<file path="src/rtl/sipo_deserializer.sv">
// Serial-in/parallel-out receive stage: assembles MSB-first words from an
// enable-qualified bit stream and queues them in a small first-word-fall-through
// FIFO with a valid/ready handshake. Reports overruns and framing errors.
module sipo_deserializer #(
    parameter int unsigned WIDTH      = 8,
    parameter int unsigned FIFO_DEPTH = 2
) (
    input  logic                          clk,
    input  logic                          reset,
    input  logic                          enable,
    input  logic                          frame_start,
    input  logic                          serial_in,
    output logic [WIDTH-1:0]              data_out,
    output logic                          data_valid,
    input  logic                          data_ready,
    output logic [$clog2(FIFO_DEPTH):0]   level,
    output logic                          busy,
    output logic                          overrun,
    output logic                          frame_err,
    input  logic                          clear_err
);

    localparam int unsigned CNT_W = $clog2(WIDTH);
    localparam int unsigned PTR_W = $clog2(FIFO_DEPTH);
    localparam int unsigned LVL_W = PTR_W + 1;

    typedef enum logic {StIdle, StShift} state_t;

    state_t                 r_state;
    logic [CNT_W-1:0]       r_count;
    logic [WIDTH-1:0]       r_shift;
    logic [WIDTH-1:0]       r_mem [FIFO_DEPTH];
    logic [PTR_W-1:0]       r_wr_ptr;
    logic [PTR_W-1:0]       r_rd_ptr;
    logic [LVL_W-1:0]       r_level;
    logic                   r_overrun;
    logic                   r_frame_err;

    logic                   w_last_bit;
    logic                   w_push;
    logic                   w_pop;
    logic                   w_full;
    logic                   w_write;
    logic                   w_frame_restart;
    logic [WIDTH-1:0]       w_word;
    logic [WIDTH-1:0]       w_first;

    // The completing bit only pushes when it is not itself a new frame start.
    assign w_last_bit      = (r_count == CNT_W'(WIDTH - 1));
    assign w_frame_restart = (r_state == StShift) && enable && frame_start;
    assign w_push          = (r_state == StShift) && enable && !frame_start && w_last_bit;
    assign w_word          = {r_shift[WIDTH-2:0], serial_in};
    assign w_first         = {{(WIDTH-1){1'b0}}, serial_in};
    assign w_full          = (r_level == LVL_W'(FIFO_DEPTH));
    assign w_pop           = data_valid && data_ready;
    // A pop in the same cycle frees the slot, so a full FIFO still accepts the word.
    assign w_write         = w_push && (!w_full || w_pop);

    assign data_valid = (r_level != '0);
    assign data_out   = data_valid ? r_mem[r_rd_ptr] : '0;
    assign level      = r_level;
    assign busy       = (r_state == StShift);
    assign overrun    = r_overrun;
    assign frame_err  = r_frame_err;

    // Bit-collection FSM: shifter, bit counter and state.
    always_ff @(posedge clk) begin
        if (reset) begin
            r_state <= StIdle;
            r_count <= '0;
            r_shift <= '0;
        end else begin
            unique case (r_state)
                StIdle: begin
                    if (enable && frame_start) begin
                        r_shift <= w_first;
                        r_count <= CNT_W'(1);
                        r_state <= StShift;
                    end
                end
                StShift: begin
                    if (enable) begin
                        if (frame_start) begin
                            r_shift <= w_first;
                            r_count <= CNT_W'(1);
                        end else if (w_last_bit) begin
                            r_shift <= w_word;
                            r_count <= '0;
                            r_state <= StIdle;
                        end else begin
                            r_shift <= w_word;
                            r_count <= r_count + CNT_W'(1);
                        end
                    end
                end
                default: r_state <= StIdle;
            endcase
        end
    end

    // Output FIFO storage, pointers and occupancy.
    always_ff @(posedge clk) begin
        if (reset) begin
            r_wr_ptr <= '0;
            r_rd_ptr <= '0;
            r_level  <= '0;
        end else begin
            if (w_write) begin
                r_mem[r_wr_ptr] <= w_word;
                r_wr_ptr        <= r_wr_ptr + PTR_W'(1);
            end
            if (w_pop) begin
                r_rd_ptr <= r_rd_ptr + PTR_W'(1);
            end
            if (w_write && !w_pop) begin
                r_level <= r_level + LVL_W'(1);
            end else if (!w_write && w_pop) begin
                r_level <= r_level - LVL_W'(1);
            end
        end
    end

    // Sticky error flags; a new event wins over a simultaneous clear.
    always_ff @(posedge clk) begin
        if (reset) begin
            r_overrun   <= 1'b0;
            r_frame_err <= 1'b0;
        end else begin
            if (w_push && w_full && !w_pop) begin
                r_overrun <= 1'b1;
            end else if (clear_err) begin
                r_overrun <= 1'b0;
            end
            if (w_frame_restart) begin
                r_frame_err <= 1'b1;
            end else if (clear_err) begin
                r_frame_err <= 1'b0;
            end
        end
    end

endmodule

</file>
<file path="config.mk">
export PLATFORM = asap7
export DESIGN_NAME = sipo_deserializer
export DESIGN_NICKNAME = d
export VERILOG_FILES = /design/src/rtl/sipo_deserializer.sv
export SDC_FILE = /design/constraint.sdc
export NUM_CORES = 1
export LEC_CHECK = 0
export ABC_CLOCK_PERIOD_IN_PS = 160
export BUFFER_PORTS_ARGS = -buffer_cell BUFx2_ASAP7_75t_R
export CORE_UTILIZATION = 44
export CORNER = BC
export DETAILED_ROUTE_END_ITERATION = 10
export PLACE_DENSITY = 0.72
export SLEW_MARGIN = 20
export SYNTH_ARGS = -nofsm -noshare
export SYNTH_HDL_FRONTEND = slang
export SYNTH_SLANG_ARGS = --single-unit
</file>
<file path="constraint.sdc">
# times in ps, capacitances in fF
create_clock -name clk -period 160 [get_ports clk]
set_input_delay 16 -clock clk [delete_from_list [all_inputs] [get_ports clk]]
set_output_delay 16 -clock clk [all_outputs]
set_load 2 [all_outputs]
</file>
<file path="asap7_excerpts/config.mk">
# Some lines of asap7/config.mk
# A value set with ?= is a default, which the design's own settings replace.
export DONT_USE_CELLS          = *x1p*_ASAP7* *xp*_ASAP7*
export DONT_USE_CELLS          += SDF* ICG*
export MIN_ROUTING_LAYER       ?= M2
export MIN_CLK_ROUTING_LAYER   ?= M4
export MAX_ROUTING_LAYER       ?= M7
</file>
<file path="asap7_excerpts/tech.lef">
# Some lines of asap7/lef/asap7_tech_1x_201209.lef
LAYER M1
  TYPE ROUTING ;
  DIRECTION VERTICAL ;
  PITCH 0.036 ;
  WIDTH 0.018 ;
END M1
LAYER M2
  TYPE ROUTING ;
  DIRECTION HORIZONTAL ;
  WIDTH 0.018 ;
  PITCH 0.045 0.036 ;
END M2
LAYER M3
  TYPE ROUTING ;
  DIRECTION VERTICAL ;
  PITCH 0.036 ;
  WIDTH 0.018 ;
END M3
LAYER M4
  TYPE ROUTING ;
  DIRECTION HORIZONTAL ;
  PITCH 0.048 ;
  WIDTH 0.024 ;
END M4
LAYER M5
  TYPE ROUTING ;
  DIRECTION VERTICAL ;
  PITCH 0.048 ;
  WIDTH 0.024 ;
END M5
LAYER M6
  TYPE ROUTING ;
  DIRECTION HORIZONTAL ;
  PITCH 0.064 ;
  WIDTH 0.032 ;
END M6
LAYER M7
  TYPE ROUTING ;
  DIRECTION VERTICAL ;
  PITCH 0.064 ;
  WIDTH 0.032 ;
  TYPE ROUTING ;
  DIRECTION VERTICAL ;
END M7
# Some lines of asap7/lef/asap7sc7p5t_28_R_1x_220121a.lef
SITE asap7sc7p5t
  CLASS CORE ;
  SIZE 0.054 BY 0.270 ;
END asap7sc7p5t
</file>
<file path="asap7_excerpts/setRC.tcl">
# Some lines of asap7/setRC.tcl
# Resistance in kohm and capacitance in fF, per um of wire. Final timing uses extracted values instead.
set_layer_rc -layer M2 -resistance 4.62311E-02 -capacitance 1.84542E-01
set_layer_rc -layer M3 -resistance 3.63251E-02 -capacitance 1.53955E-01
set_layer_rc -layer M4 -resistance 2.03083E-02 -capacitance 1.89434E-01
set_layer_rc -layer M5 -resistance 1.93005E-02 -capacitance 1.71593E-01
set_layer_rc -layer M6 -resistance 1.18619E-02 -capacitance 1.76146E-01
set_layer_rc -layer M7 -resistance 1.25311E-02 -capacitance 1.47030E-01
set_wire_rc -signal -resistance 3.23151E-02 -capacitance 1.73323E-01
set_wire_rc -clock -resistance 5.13971E-02 -capacitance 1.44549E-01
</file>
<file path="asap7_excerpts/cells.lib">
/* Excerpt of the cell library that the flow read, with its values unchanged. Cells: for some kinds
   of gate, the type with the most total area after synthesis of the first run. It also covers part
   of the worst setup path after layout of the first run. Some of that path's arcs have their delay
   table, with only the index points near the path's slews and loads. Where several tables fit an
   arc's edges, the slowest sets its delay; tables that set no delay on this path are left out.
   Units and nominal conditions, the same in each file, are given once. Other cells, attributes and
   tables are omitted. */
/* asap7/lib/NLDM/asap7sc7p5t_AO_RVT_FF_nldm_211120.lib.gz */
library (asap7sc7p5t_AO_RVT_FF_nldm_211120) {
  delay_model : table_lookup;
  capacitive_load_unit (1,ff);
  leakage_power_unit : "1pW";
  time_unit : "1ps";
  voltage_unit : "1V";
  nom_temperature : 0;
  nom_voltage : 0.77;
  operating_conditions (PVT_0P77V_0C) {
    process : 1;
    temperature : 0;
    voltage : 0.77;
  }
  cell (AOI21x1_ASAP7_75t_R) {
    area : 0.11664;
    leakage_power () {
      value : 80.7926;
    }
    pin (Y) {
      direction : output;
      function : "(!A1 * !B) + (!A2 * !B)";
    }
    pin (A1) {
      direction : input;
      capacitance : 1.23979;
    }
    pin (A2) {
      direction : input;
      capacitance : 1.08977;
    }
    pin (B) {
      direction : input;
      capacitance : 1.24162;
    }
  }
}
/* asap7/lib/NLDM/asap7sc7p5t_INVBUF_RVT_FF_nldm_220122.lib.gz */
library (asap7sc7p5t_INVBUF_RVT_FF_nldm_211120) {
  lu_table_template (delay_template_7x7_x1) {
    variable_1 : input_net_transition;
    variable_2 : total_output_net_capacitance;
  }
  cell (BUFx3_ASAP7_75t_R) {
    area : 0.08748;
    pin (Y) {
      direction : output;
      function : "A";
      timing () {
        related_pin : "A";
        timing_sense : positive_unate;
        timing_type : combinational;
        cell_fall (delay_template_7x7_x1) {
          index_1 ("5, 10, 20");
          index_2 ("1.44, 2.88");
          values ( \
            "12.1753, 13.7857", \
            "13.7892, 15.4008", \
            "16.8735, 18.4813" \
          );
        }
      }
    }
    pin (A) {
      direction : input;
      capacitance : 0.693513;
    }
  }
  cell (BUFx6f_ASAP7_75t_R) {
    area : 0.1458;
    pin (Y) {
      direction : output;
      function : "A";
      timing () {
        related_pin : "A";
        timing_sense : positive_unate;
        timing_type : combinational;
        cell_rise (delay_template_7x7_x1) {
          index_1 ("5, 10, 20");
          index_2 ("11.52, 23.04");
          values ( \
            "15.8158, 21.211", \
            "17.3573, 22.7503", \
            "19.9247, 25.3504" \
          );
        }
      }
    }
    pin (A) {
      direction : input;
      capacitance : 1.33316;
    }
  }
}
/* asap7/lib/NLDM/asap7sc7p5t_OA_RVT_FF_nldm_211120.lib.gz */
library (asap7sc7p5t_OA_RVT_FF_nldm_211120) {
  lu_table_template (delay_template_7x7_x1) {
    variable_1 : input_net_transition;
    variable_2 : total_output_net_capacitance;
  }
  cell (OA211x2_ASAP7_75t_R) {
    area : 0.11664;
    pin (Y) {
      direction : output;
      function : "(A1 * B * C) + (A2 * B * C)";
      timing () {
        related_pin : "C";
        timing_sense : positive_unate;
        timing_type : combinational;
        when : "(A1 * A2 * B)";
        cell_fall (delay_template_7x7_x1) {
          index_1 ("5, 10");
          index_2 ("1.44, 2.88");
          values ( \
            "27.1437, 30.0481", \
            "28.6706, 31.5883" \
          );
        }
      }
    }
    pin (A1) {
      direction : input;
      capacitance : 0.541166;
    }
    pin (A2) {
      direction : input;
      capacitance : 0.570419;
    }
    pin (B) {
      direction : input;
      capacitance : 0.437017;
    }
    pin (C) {
      direction : input;
      capacitance : 0.447261;
    }
  }
  cell (OA21x2_ASAP7_75t_R) {
    area : 0.10206;
    leakage_power () {
      value : 118.393;
    }
    pin (Y) {
      direction : output;
      function : "(A1 * B) + (A2 * B)";
    }
    pin (A1) {
      direction : input;
      capacitance : 0.618357;
    }
    pin (A2) {
      direction : input;
      capacitance : 0.64849;
    }
    pin (B) {
      direction : input;
      capacitance : 0.636321;
    }
  }
}
/* asap7/lib/NLDM/asap7sc7p5t_SIMPLE_RVT_FF_nldm_211120.lib.gz */
library (asap7sc7p5t_SIMPLE_RVT_FF_nldm_250407) {
  lu_table_template (delay_template_7x7) {
    variable_1 : input_net_transition;
    variable_2 : total_output_net_capacitance;
  }
  cell (AND2x2_ASAP7_75t_R) {
    area : 0.08748;
    cell_leakage_power : 91.3895;
    leakage_power () {
      value : 91.3895;
    }
    pin (Y) {
      direction : output;
      function : "(A * B)";
    }
    pin (A) {
      direction : input;
      capacitance : 0.565527;
    }
    pin (B) {
      direction : input;
      capacitance : 0.577011;
    }
  }
  cell (NAND2x1_ASAP7_75t_R) {
    area : 0.08748;
    cell_leakage_power : 73.0228;
    leakage_power () {
      value : 73.0228;
    }
    pin (Y) {
      direction : output;
      function : "(!A) + (!B)";
      timing () {
        related_pin : "B";
        timing_sense : negative_unate;
        timing_type : combinational;
        cell_fall (delay_template_7x7) {
          index_1 ("20, 40");
          index_2 ("0.72, 1.44");
          values ( \
            "7.52647, 9.95867", \
            "9.01385, 12.2779" \
          );
        }
      }
    }
    pin (A) {
      direction : input;
      capacitance : 1.07898;
    }
    pin (B) {
      direction : input;
      capacitance : 1.08055;
    }
  }
}
/* asap7/lib/NLDM/asap7sc7p5t_SEQ_RVT_FF_nldm_220123.lib */
library (asap7sc7p5t_SEQ_RVT_FF_nldm_220123) {
  lu_table_template (delay_template_7x7) {
    variable_1 : input_net_transition;
    variable_2 : total_output_net_capacitance;
  }
  cell (DFFHQNx1_ASAP7_75t_R) {
    area : 0.2916;
    leakage_power () {
      value : 150.698;
    }
    pin (QN) {
      direction : output;
      function : "IQN";
      timing () {
        related_pin : "CLK";
        timing_sense : non_unate;
        timing_type : rising_edge;
        cell_rise (delay_template_7x7) {
          index_1 ("20, 40");
          index_2 ("0.72, 1.44, 2.88");
          values ( \
            "37.8917, 41.225, 46.6707", \
            "41.5975, 44.9369, 50.3807" \
          );
        }
      }
    }
    pin (CLK) {
      direction : input;
      capacitance : 0.52201;
    }
    pin (D) {
      direction : input;
      capacitance : 0.62135;
    }
    ff (IQN,IQNN) {
      clocked_on : "CLK";
      next_state : "!D";
    }
  }
}
</file>
# Word-level counts from Yosys, hierarchy flattened
# Memories as Yosys holds them, arrays and structs flattened. A register that Yosys moved wholly into a read port is not among the register bits.
# Index checks and enable logic that the tools add are counted.
# word_totals
regBits	17
wordCells	65
n_memories	1
mem_bits_rw	16
output_inout_bits	14
# op_classes
add_sub_neg	5
bitwise	1
mux	25
eq_ne	4
reduce_logical	21
# memory_table
memory	words	word_bits	rd	rd_ports_with_merged_regs	wr	line	text
r_mem	2	8	1	1	1	32	logic [WIDTH-1:0] r_mem [FIFO_DEPTH];
# ops
op	n
2-to-1 mux 7 bit	3
one-hot mux 7 bit (2 select lines)	1
2-to-1 mux 1 bit	12
2-to-1 mux 3 bit	4
logical AND 1 bit	11
2-to-1 mux 8 bit	1
nonzero test 2 bit	4
one-hot mux 3 bit (2 select lines)	1
zero test 1 bit	4
2-to-1 mux 2 bit	2
inequality test 2 bit, second input constant	2
adder 3 x 1 -> 3 bit, second input constant	1
== test 3 bit, second input constant	1
adder 1 bit, second input constant	2
adder 2 x 1 -> 2 bit, second input constant	1
== test 2 bit, second input constant	1
one-hot mux 1 bit (2 select lines)	1
AND reduction 2 bit	1
subtractor 2 x 1 -> 2 bit, second input constant	1
logical OR 1 bit	1
inverter 1 bit	1

# Logic depth before layout (Yosys ltp)
# Gate-level depths: netlist of the first run.
# depth
ltp_word	8
depth_mapped	6
depth_no_buf	4

# Least setup slack after synthesis of the first run
# Ideal clock, no wire load.
# synth_timing
path_type	reg-to-reg
from	register r_count[1]
to	register r_level[1], in the netlist level[1]
synth_period_minus_slack_ps	165.0
setup_slack_ps	-5.0
arrival_time_ps	150.7
required_ps	145.7
path_buffers	1
stages_incl_launch_ff	6
cell_sequence	DFFHQNx1 > OR3x1 > OR4x2 > BUFx6f > OA21x2 > AOI211x1
# synth_via
elab_chain_len	6
word_cells_on_any_way	8
classes_between	1 x eq/ne; 1 x mux; 6 x reduce/logical
# synth_lines
item	line	text
from (decl)	30	logic [CNT_W-1:0] r_count;
from (signal assigned)	92	r_count <= r_count + CNT_W'(1);
== test 3 bit *	49	assign w_last_bit = (r_count == CNT_W'(WIDTH - 1));
logical AND 1 bit *	51	assign w_push = (r_state == StShift) && enable && !frame_start && w_last_bit;
logical AND 1 bit *	57	assign w_write = w_push && (!w_full || w_pop);
zero test 1 bit	117	end else if (!w_write && w_pop) begin
logical AND 1 bit	117	
nonzero test 2 bit (no source line)	--	
to (signal assigned)	116	r_level <= r_level + LVL_W'(1);
to (signal assigned)	118	r_level <= r_level - LVL_W'(1);
to (decl)	35	logic [LVL_W-1:0] r_level;
# Every way passes the cells marked *; elsewhere a longest branch is shown, timed or not.
# A chain may end at the register's enable or synchronous reset.

# The excerpt's cells in the synthesized netlist of the first run
# synth_cells_by_type
cell	n	area_um2
DFFHQNx1	34	9.914
AOI21x1	18	2.100
OA21x2	15	1.531
OA211x2	10	1.166
NAND2x1	12	1.050
AND2x2	10	0.875
BUFx6f	4	0.583
BUFx3	3	0.262
other types (19)	77	6.707
all cells	183	24.188

# Slew, load and delay along the final worst setup path of the first run
# Loads are pin plus wire capacitance. Wire resistance can move a delay away from a plain table lookup.
# layout_path_start
path_type	reg-to-output
launch_clk_at_ps	38.5
# layout_arcs
cell	arc	edge_in_out	wire_delay_in_ps	in_slew_ps	output_load_fF	cell_delay_ps	out_arrival_ps
DFFHQNx1	CLK -> QN	rise -> rise	0.0	25.6	1.36	41.9	80.4
BUFx6f	A -> Y	rise -> rise	0.1	16.7	14.47	18.9	99.4
NAND2x1	B -> Y	rise -> fall	3.7	22.5	0.57	7.2	110.2
OA211x2	C -> Y	fall -> fall	0.0	8.9	0.72	26.9	137.2
BUFx3	A -> Y	fall -> fall	0.1	9.3	2.10	14.2	151.4
# layout_path_end
arrival_time_ps	151.6
required_ps	144.0
setup_slack_ps	-7.6

==> results of run 1 <==
per-stage QoR:
step | TNS [ps] | hold WS (ps) | power (mW) | worst slack, ps
finish | -74.19 | 2.725 | 0.6650 | -7.638
global route | -157.9 | 1.619 | 0.6796 | -13.44
CTS | -89.97 | 1.378 | 0.6674 | -10.39
detailed placement | 0 | 36.90 | 0.3775 | 0.4248
global placement | 0 | 37.14 | 0.3773 | 0.8760
floorplan | -20.98 | 22.53 | 0.3679 | -2.431
where the power goes:
group | leakage [nW] | internal [mW] | switching, mW
registers | 5.15 | 0.321 | 0.00341
logic | 15.6 | 0.0184 | 0.0235
clock network | 0.989 | 0.182 | 0.117
per-layer routing:
metal | up-vias | routed length (um) | global-route usage (%) | share of wire, %
M4 | 18 | 25 | 2.375 | 6.3
M2 | 925 | 168 | 12.55 | 43
M7 | - | 0 | 0 | 0
M5 | 0 | 16 | 2.532 | 4.1
M3 | 54 | 185 | 11.23 | 47
M1 | 711 | - | - | -
M6 | 0 | 0 | 0 | 0
synthesized netlist by cell type:
master	count
OR3x1	6
OR4x1	2
OA211x2	10
OAI21x1	1
NAND2x1	12
AND2x2	10
AOI21x1	18
INVx2	2
BUFx3	3
BUFx2	9
AOI211x1	2
NOR3x1	1
AND4x1	2
OR4x2	1
AO21x1	7
AO32x1	1
BUFx6f	4
OAI22x1	7
OA21x2	15
INVx1	18
NAND2x2	1
OR2x2	2
DFFHQNx1	34
AND3x1	10
NOR2x1	3
AND4x2	1
NOR2x2	1
worst max-delay path, stage by stage, from the launching register on:
cell and delay, ps:
DFFHQNx1 42, BUFx6f 19, NAND2x1 7, OA211x2 27, BUFx3 14
cell type report:
cell class	instances	area (um2)
Clock buffer	8	1.152
Sequential cell	34	9.958
Tap cell	54	1.575
Inverter	20	0.9040
Timing Repair Buffer	49	4.549
Multi-Input combinational cell	115	12.17
Fill cell	313	23.23
registers in the layout, indices dropped and copies added, names as in the netlist, named ones only:
name / cells
r_shift: 7
r_rd_ptr: 1
busy: 1
overrun: 1
r_wr_ptr: 1
level: 2
r_count: 3
frame_err: 1
r_mem: 16
worst max-delay path by stage:
stage / startpoint / end / depth (start not counted)
floorplan: r_count[1]$_SDFFE_PP0P_ / r_mem[1][1]$_DFFE_PP_ / 5
global placement: r_count[2]$_SDFFE_PP0P_ / r_mem[1][4]$_DFFE_PP_ / 5
detailed placement: r_count[2]$_SDFFE_PP0P_ / r_mem[1][5]$_DFFE_PP_ / 5
CTS: level[1]$_SDFFE_PP0P_ / data_out[2] / 4
global route: level[1]$_SDFFE_PP0P_ / data_out[0] / 4
finish: register / data_out[5] / 4
cell families after synthesis:
| group | Yosys count | synth area share (%) |
|---|---|---|
| AO/OA/AOI/OAI | 61 | 28.99 |
| AND/OR/NAND/NOR | 52 | 20.07 |
| flip-flops | 34 | 40.99 |
| buffers and inverters | 36 | 9.946 |
what timing repair did:
item,in CTS,in global routing
pin swaps,3,5
hold buffers,3,0
endpoints found under the hold margin,7,0
gates resized for setup,16,2
setup endpoints to repair,9,23
cloned,1,1
setup buffers,3,2
==> metrics.md, run 1 <==
| Metric | Value |
|---|---|
| Pin count of the biggest net entering global routing | `17` |
| Syn-to-layout area delta | `25.32%` |
| Most common cell after layout, fill and taps aside | `DFFHQNx1` |
| Leakage power | `21.77 nW` |
| Total of endpoints with negative setup slack in the final report | `15` |
| Clock Path Buffers | `2` |
| H-tree depth | `2` |
| Hold/Removal Path Class | `in2reg` |
| Clock tree from TritonCTS | `built` |
| Hold path endpoint | `busy$_SDFF_PP0_` |
| Clk Latency, worst-skew pair | `just under 40 ps` |
| Floorplan die area | `between 80 and 90 um2` |
| Number of placement rows | `27` |
| Origin of the critical flop-to-flop path | `level[1]$_SDFFE_PP0P_` |
| Required @ worst endpoint | `144 ps` |
| Violations in the final reports | `setup timing` |
| Number of distinct standard cells referenced by the synthesized netlist | `27` |
| Cts bufs inserted | `5` |
| Top library cells by usage in the layout, fill and taps aside | `31 x DFFHQNx1, 27 x BUFx3, 19 x BUFx2` |
| Path type of the worst setup path | `reg2out` |
| Area of all placed cells without fillers | `around 30 um2` |
| Worst EP arrival | `152 ps` |
| Relative slew slack | `87.56%` |
| Reg2reg setup slack | `-3 ps` |
| Utilization after layout | `56.62%` |
| Post-Layout Cell Count | `280` |
| Final Net Count | `approximately 230` |
| Crit path capture type | `output port` |
| Global routing usage summed across all routing layers | `between 5 and 6%` |
| Post-DP HPWL | `297.2 um` |
| Avg Vias per Cell | `between 6 and 7` |
| Clock period minus worst slack | `between 150 and 200 ps` |
| Die height | `9.414 um` |
| Cell taking the most area after synthesis | `DFFHQNx1` |
| Width of the die | `9.414 um` |
| Proportion of netlist area held by the largest area contributor | `40.99%` |
| Part of the Yosys area used for sequential elements | `40.99%` |
| Final critical-path setup slack | `-7.638 ps` |
| Number of DRC violations after detailed-routing iteration 0 | `29` |
| Total count of hold-check failures in the final report | `0` |
| Flops & latches, synth | `34` |
| Number of routed nets with antenna violations | `0` |
| CP Launch Type | `register` |
| Result of the run | `finished with violations` |
| Proportion of layout cells with a drive suffix above 1 | `approximately 46%` |
| Synth warn | `1` |
| Syn Inst Count | `183` |
| Overflow left after global routing | `0` |
| Area of placed instances | `roughly 28 um2` |
| RSZ-0062 raised after global routing | `yes` |
| First-pass GRT wire length | `660 um` |
| Max FO, Critical Path | `16` |
| Depth of the worst hold-timing path | `3` |
| Via count | `1708` |
| Post-synthesis instance area | `24.19 um2` |
| Area of the core | `53.54 um2` |
| Worst-margin pin slew | `39.82 ps` |
| Quantity of I/O buffers inserted on ports | `20` |
| Worst R2R Path Depth | `6` |
| Capture instance of the worst register-to-register path | `r_mem[0][4]$_DFFE_PP_` |
| Max rail drop VDD | `6.864 mV` |
| Mapped Avg Cell Area | `around 0.13 um2` |
| Router iterations before antenna repair | `2` |
| # diodes | `0` |
| Synthesized net count | `190` |
| Clk Tree Root Cell | `BUFx2` |
| # Max-Cap Violations | `0` |
| Wire length after detailed routing | `a little under 400 um` |
| Clk pin slew, worst setup/hold paths | `26 ps` |
| DRC violation count after routing | `0` |
| Average wire per standard cell | `approximately 1.4 um` |
| Top-Level Pins | `21` |
| CTS Sinks | `34` |
| Starting density of the core | `approximately 45%` |
| Via count of the first global-routing pass | `about 1500` |
| Area contributors post-synth | `DFFHQNx1 41%, AOI21x1 8.7%, OA21x2 6.3%, OA211x2 4.8%, NAND2x1 4.3%` |
| Placed cell count | `262` |
| Routability Congestion | `0.4897` |
| Hold wc startpoint | `enable` |
| Power per cell area | `21940 nW/um2` |
| Number of max-slew violations in the final report | `0` |
| Final Cycle Share | `104.8%` |
| Fin Clk Skew | `3.662 ps` |
| Maximum achievable frequency | `~6000 MHz` |
No activity file was read; power rests on OpenSTA's default activity.
==> inputs of run 2 (changes only) <==
==> constraint.sdc (replaced) <==
# times in ps, capacitances in fF
create_clock -name clk -period 160 [get_ports clk]
set_input_delay 8 -clock clk [delete_from_list [all_inputs] [get_ports clk]]
set_output_delay 8 -clock clk [all_outputs]
set_load 2 [all_outputs]
==> run 2 against run 1 <==
The run now ends clean; critical path depth unchanged; sequential share of layout area increased by 1.0 points; via count decreased by 2.2%; count of clock-buffer cells in the layout decreased by 2; die area unchanged; combinational power about the same; worst setup slack improved by 8.7 ps; critical endpoint unchanged.
==> metrics.md, run 2 (same netlist as run 1, synthesis figures left out) <==
| Metric | Value |
|---|---|
| Area of the core | `53.54 um2` |
| Worst-margin pin slew | `40.41 ps` |
| Pin count of the biggest net entering global routing | `17` |
| Starting density of the core | `45.18%` |
| Fin Clk Skew | `between 2 and 3 ps` |
| Crit path capture type | `output port` |
| H-tree depth | `2` |
| Global routing usage summed across all routing layers | `5.663%` |
| # diodes | `0` |
| Power per cell area | `18190 nW/um2` |
| Total power | `approximately 0.53 mW` |
| Final critical-path setup slack | `1.057 ps` |
| Clk Tree Root Cell | `BUFx2` |
| Clock tree from TritonCTS | `built` |
| Post-DP HPWL | `a little under 300 um` |
| Depth of the worst hold-timing path | `3` |
| Clk Latency, worst-skew pair | `37 ps` |
| Total of endpoints with negative setup slack in the final report | `0` |
| Number of routed nets with antenna violations | `0` |
| Launching element of the worst setup path | `level[1]$_SDFFE_PP0P_` |
| Hold/Removal Path Class | `in2reg` |
| Routability Congestion | `0.4856` |
| Total count of hold-check failures in the final report | `0` |
| Number of placement rows | `27` |
| DRC violation count after routing | `0` |
| Average wire per standard cell | `1.453 um` |
| Worst EP arrival | `151 ps` |
| Origin of the critical flop-to-flop path | `busy$_SDFF_PP0_` |
| Avg Vias per Cell | `6.007` |
| Most common cell after layout, fill and taps aside | `DFFHQNx1` |
| Top register by number of flip-flops | `r_mem` |
| Top library cells by usage in the layout, fill and taps aside | `31 x DFFHQNx1, 24 x BUFx2, 24 x BUFx3` |
| Cts bufs inserted | `5` |
| Max reg flops | `16` |
| Wire length after detailed routing | `~400 um` |
| Reg2reg setup slack | `4 ps` |
| Die height | `9.414 um` |
| CP Launch Type | `register` |
| Capture instance of the worst register-to-register path | `r_mem[0][1]$_DFFE_PP_` |
| Floorplan die area | `approximately 90 um2` |
| First-pass GRT wire length | `633 um` |
| Leakage power | `approximately 20 nW` |
| Maximum achievable frequency | `6292 MHz` |
| Number of DRC violations after detailed-routing iteration 0 | `11` |
| Overflow left after global routing | `0` |
| Max rail drop VDD | `3.748 mV` |
| Clock Path Buffers | `2` |
| Result of the run | `completed` |
| Regs by FF count | `r_mem x16, r_shift x7, r_count x3` |
| Via count | `about 1700` |
| Final Cycle Share | `99.34%` |
| Worst Setup Slack post-DPL | `-2.390 ps` |
| Router iterations before antenna repair | `2` |
| # Max-Cap Violations | `0` |
| Number of max-slew violations in the final report | `0` |
| CTS Sinks | `34` |
| Path type of the worst setup path | `reg2out` |
| Capturing instance or port of the critical path | `data_out[5]` |
| Quantity of I/O buffers inserted on ports | `20` |
| Max FO, Critical Path | `5` |
| Required @ worst endpoint | `152 ps` |
| Clock period minus worst slack | `158.9 ps` |
| Proportion of layout cells with a drive suffix above 1 | `46.88%` |
| RSZ-0062 raised after global routing | `yes` |
| Final Net Count | `231` |
| Clk pin slew, worst setup/hold paths | `23 ps` |
| Syn-to-layout area delta | `21.58%` |
| Relative slew slack | `87.37%` |
| Top-Level Pins | `21` |
| Width of the die | `approximately 9.4 um` |
| Worst R2R Path Depth | `4` |
| Via count of the first global-routing pass | `1502` |
run 2: cell count changes in the layout (fill, tap and decap cells not counted):
| cell | change |
|---|---|
| BUFx12 | -1 |
| OR4x1 | -1 |
| OR4x2 | +1 |
| AO21x1 | -1 |
| AO21x2 | +1 |
| BUFx2 | +5 |
| BUFx24 | -1 |
| BUFx6f | -3 |
| INVx3 | +1 |
| BUFx3 | -3 |
run 2: stage by stage:
step	cell area, um2	util, %	hold slack [ps]	cells	TNS (ps)
after floorplan	24.22	-	14.53	183	-20.98
after global placement	27.08	50.57	24.99	255	0
after detailed placement	27.08	50.57	25.36	255	-14.53
after CTS	28.94	54.06	2.044	274	-0.1305
after global routing	29.41	54.93	0.9611	278	-34.26
final	29.41	54.93	2.885	278	0
run 2: layer usage:
layer | global-route usage, % | vias up | part of all wire [%] | wire, um
M4 | 3.121 | 16 | 8.4 | 34
M3 | 10.20 | 73 | 48 | 192
M6 | 0 | 0 | 0 | 0
M2 | 12.63 | 873 | 41 | 165
M5 | 1.801 | 0 | 2.7 | 11
M7 | 0 | - | 0 | 0
M1 | - | 708 | - | -
run 2: worst min-delay path by stage:
stage,startpoint,end,slack (ps)
after floorplan,clear_err,frame_err$_SDFFE_PP0P_,15
after global placement,reset,busy$_SDFF_PP0_,25
after detailed placement,reset,r_count[2]$_SDFFE_PP0P_,25
after CTS,reset,level[1]$_SDFFE_PP0P_,2
after global routing,serial_in,r_shift[0]$_SDFFE_PP0P_,1
final,enable,r_count[0]$_SDFFE_PP0P_,3
run 2: where the power goes:
group / internal [mW] / total (mW) / leakage, nW / switching (mW)
combinational: 0.0188 / 0.0418 / 14.8 / 0.0230
sequential: 0.321 / 0.326 / 5.15 / 0.00448
clock: 0.0605 / 0.167 / 0.353 / 0.107
run 2: worst max-delay path, stage by stage (launching register included):
cell	delay, ps
DFFHQNx1	42
BUFx3	20
NAND2x2	9
OA211x2	27
BUFx3	14
run 2: layout make-up:
cell class                      instances  area, um2
Fill cell                             284      24.13
Multi-Input combinational cell        115      12.20
Sequential cell                        34      9.958
Timing Repair Buffer                   48      4.214
Tap cell                               54      1.575
Inverter                               20     0.9040
Clock buffer                            6     0.4811
Clock inverter                          1    0.07290
run 2: timing repair:
action | in CTS | in global routing
pin swaps | 1 | 2
cloned | 1 | 1
setup endpoints to repair | 9 | 23
hold endpoints to repair | 10 | 0
resized for setup | 15 | 5
setup buffers | 4 | 3
hold buffers | 7 | 0
==> inputs of run 3 (changes only) <==
Settings changed: CAP_MARGIN set to 30, CORE_ASPECT_RATIO set to 1.4, GPL_ROUTABILITY_DRIVEN set to 1.
==> run 3 against run 2 <==
The flow now finishes with violations (setup timing); final area rose by 2.3%; sequential power about the same; die area rose by 0.47%; power increased by 0.61%; sequential share of layout area shrank 0.80 points; final cell count up 5.8%; flip-flop and latch count unchanged; clock power about the same; register-to-register slack got worse by 3 ps; clock skew up 0.13 ps; combinational power is 7.2% higher; critical path type unchanged.
==> metrics.md, run 3 (same netlist as run 1, synthesis figures left out) <==
| Metric | Value |
|---|---|
| Result of the run | `finished with violations` |
| Violations in the final reports | `setup timing` |
| Hold/Removal Path Class | `in2reg` |
| Via count of the first global-routing pass | `1638` |
| Area of the core | `~54 um2` |
| Internal power consumption | `0.4031 mW` |
| Top library cells by usage in the layout, fill and taps aside | `32 x DFFHQNx1, 29 x BUFx3, 26 x BUFx2` |
| RSZ-0062 raised after global routing | `yes` |
| Global routing usage summed across all routing layers | `around 6.3%` |
| Clk pin slew, worst setup/hold paths | `23 ps` |
| Worst EP arrival | `155 ps` |
| Worst hold margin | `approximately 2.5 ps` |
| Final Cycle Share | `101.9%` |
| Relative slew slack | `86.49%` |
| Crit path capture type | `output port` |
| Post-DP HPWL | `301.8 um` |
| Count of fill cells added during filler insertion | `285` |
| Via count | `1700` |
| Clock period minus worst slack | `163.1 ps` |
| Fraction of power spent switching nets | `about a quarter` |
| M3 track demand over resource in global routing | `13.76%` |
| Required @ worst endpoint | `152 ps` |
| Number of DRC violations after detailed-routing iteration 0 | `31` |
| Width of the die | `8.266 um` |
| Worst-path cell chain | `BUFx3 > NAND2x2 > OA211x2 > BUFx3` |
| Maximum achievable frequency | `6132 MHz` |
| DRC violation count after routing | `0` |
| Average wire per standard cell | `1.456 um` |
| Path type of the worst setup path | `reg2out` |
| Total count of hold-check failures in the final report | `0` |
| Power per cell area | `17890 nW/um2` |
| Sequential cell fraction of total power | `between 60% and 70%` |
| H-tree depth | `2` |
| Pin count of the biggest net entering global routing | `17` |
| Die height | `10.77 um` |
| Biggest cell delay along the critical path | `43 ps` |
| Clk Latency, worst-skew pair | `37 ps` |
| Max reg flops | `16` |
| Reg2reg setup slack | `2 ps` |
| M2 track demand over resource in global routing | `12.10%` |
| Wire length after detailed routing | `428 um` |
| Routability Congestion | `0.4927` |
| Gate family responsible for the most delay along the worst path | `flip-flops` |
| First-pass GRT wire length | `705 um` |
| Number of max-slew violations in the final report | `0` |
| Clock network power share | `31.3%` |
| Number of placement rows | `32` |
| Slowest stage cell on the critical path | `DFFHQNx1` |
| CTS Sinks | `34` |
| Overflow left after global routing | `0` |
| Part of the power in combinational logic | `8.3%` |
| Worst-margin pin slew | `around 43 ps` |
| Syn-to-layout area delta | `24.35%` |
| Quantity of I/O buffers inserted on ports | `20` |
| Buf/Inv on CP | `2` |
| Leakage power | `20.52 nW` |
| Proportion of layout cells with a drive suffix above 1 | `46.96%` |
| Clock Path Buffers | `2` |
| Floorplan die area | `about 90 um2` |
| Net Sw Power | `about 0.13 mW` |
| Total of endpoints with negative setup slack in the final report | `8` |
| Final critical-path setup slack | `-3.089 ps` |
| Total power | `0.5381 mW` |
| Cts bufs inserted | `5` |
| Most utilized layer in the global route result | `M3` |
| Max rail drop VDD | `5.152 mV` |
| Starting density of the core | `45.08%` |
| CP Launch Type | `register` |
| Fin Clk Skew | `2.741 ps` |
| Most common cell after layout, fill and taps aside | `DFFHQNx1` |
| M4 track demand over resource | `2.217%` |
| Router iterations before antenna repair | `2` |
| Clock tree from TritonCTS | `built` |
| # diodes | `0` |
| Final Net Count | `236` |
| Number of routed nets with antenna violations | `0` |
| Regs by FF count | `r_mem x16, r_shift x7, r_count x3` |
| Top register by number of flip-flops | `r_mem` |
| Avg Vias per Cell | `5.782` |
| Clk Tree Root Cell | `BUFx2` |
| Library cell appearing most often on the critical path | `BUFx3` |
| Max FO, Critical Path | `5` |
| Top-Level Pins | `21` |
| # Max-Cap Violations | `0` |
run 3: layout make-up:
| type | count | area, um2 | area share [%] |
|---|---|---|---|
| clock buffer | 7 | 0.5103 | 1.697 |
| clock inverter | 1 | 0.07290 | 0.2424 |
| inverter | 20 | 0.9040 | 3.005 |
| multi-input combinational | 116 | 12.28 | 40.81 |
| sequential | 34 | 9.944 | 33.06 |
| tap | 64 | 1.866 | 6.205 |
| timing repair buffer | 52 | 4.505 | 14.98 |
run 3: worst paths after layout:
check	cells past startpoint	start	end
setup reg to reg	6	level[1]$_SDFFE_PP0P_	r_mem[0][4]$_DFFE_PP_
hold reg to reg	1	r_mem[0][2]$_DFFE_PP_	r_mem[0][2]$_DFFE_PP_
hold / removal	4	reset	r_wr_ptr$_SDFFE_PP0P_
setup / recovery	4	level[1]$_SDFFE_PP0P_	data_out[3]
run 3: per-layer routing:
metal	up-vias	wire (um)	share of wire, %
M5	0	13	3.0
M3	63	232	54
M6	0	0	0
M2	903	154	36
M7	-	0	0
M4	14	28	6.5
M1	720	-	-
run 3: worst register-to-register path: stages (launching register included):
cell      delay, ps
DFFHQNx1         42
BUFx3            18
OR2x2            17
OA211x2          30
BUFx6f           18
AND3x1           14
AOI21x1           9
run 3: power by group through the flow:
stage,sequential (mW),combinational [mW],clock (mW)
after CTS,0.325,0.0429,0.171
after global routing,0.325,0.0469,0.179
after global placement,0.338,0.0388,0
after detailed placement,0.338,0.0388,0
final,0.325,0.0448,0.169
after floorplan,0.337,0.0311,0
run 3: per-stage QoR:
| step | TNS [ps] | util, % | setup slack, ps | instance area (um2) | cells |
|---|---|---|---|---|---|
| floorplan | -20.98 | - | -2.431 | 24.22 | 183 |
| global placement | -12.27 | 51.60 | -2.290 | 27.69 | 268 |
| detailed placement | -18.96 | 51.60 | -3.412 | 27.69 | 268 |
| CTS | -18.02 | 55.14 | -4.487 | 29.58 | 289 |
| global route | -75.06 | 56.06 | -9.208 | 30.08 | 294 |
| finish | -17.16 | 56.06 | -3.089 | 30.08 | 294 |
run 3: timing repair:
action / CTS / global route
setup endpoints to repair: 10 / 25
pin swaps: 5 / 14
setup buffers: 5 / 3
gates cloned: 1 / 2
hold buffers: 7 / 0
resized for setup: 12 / 2
endpoints found under the hold margin: 10 / 0
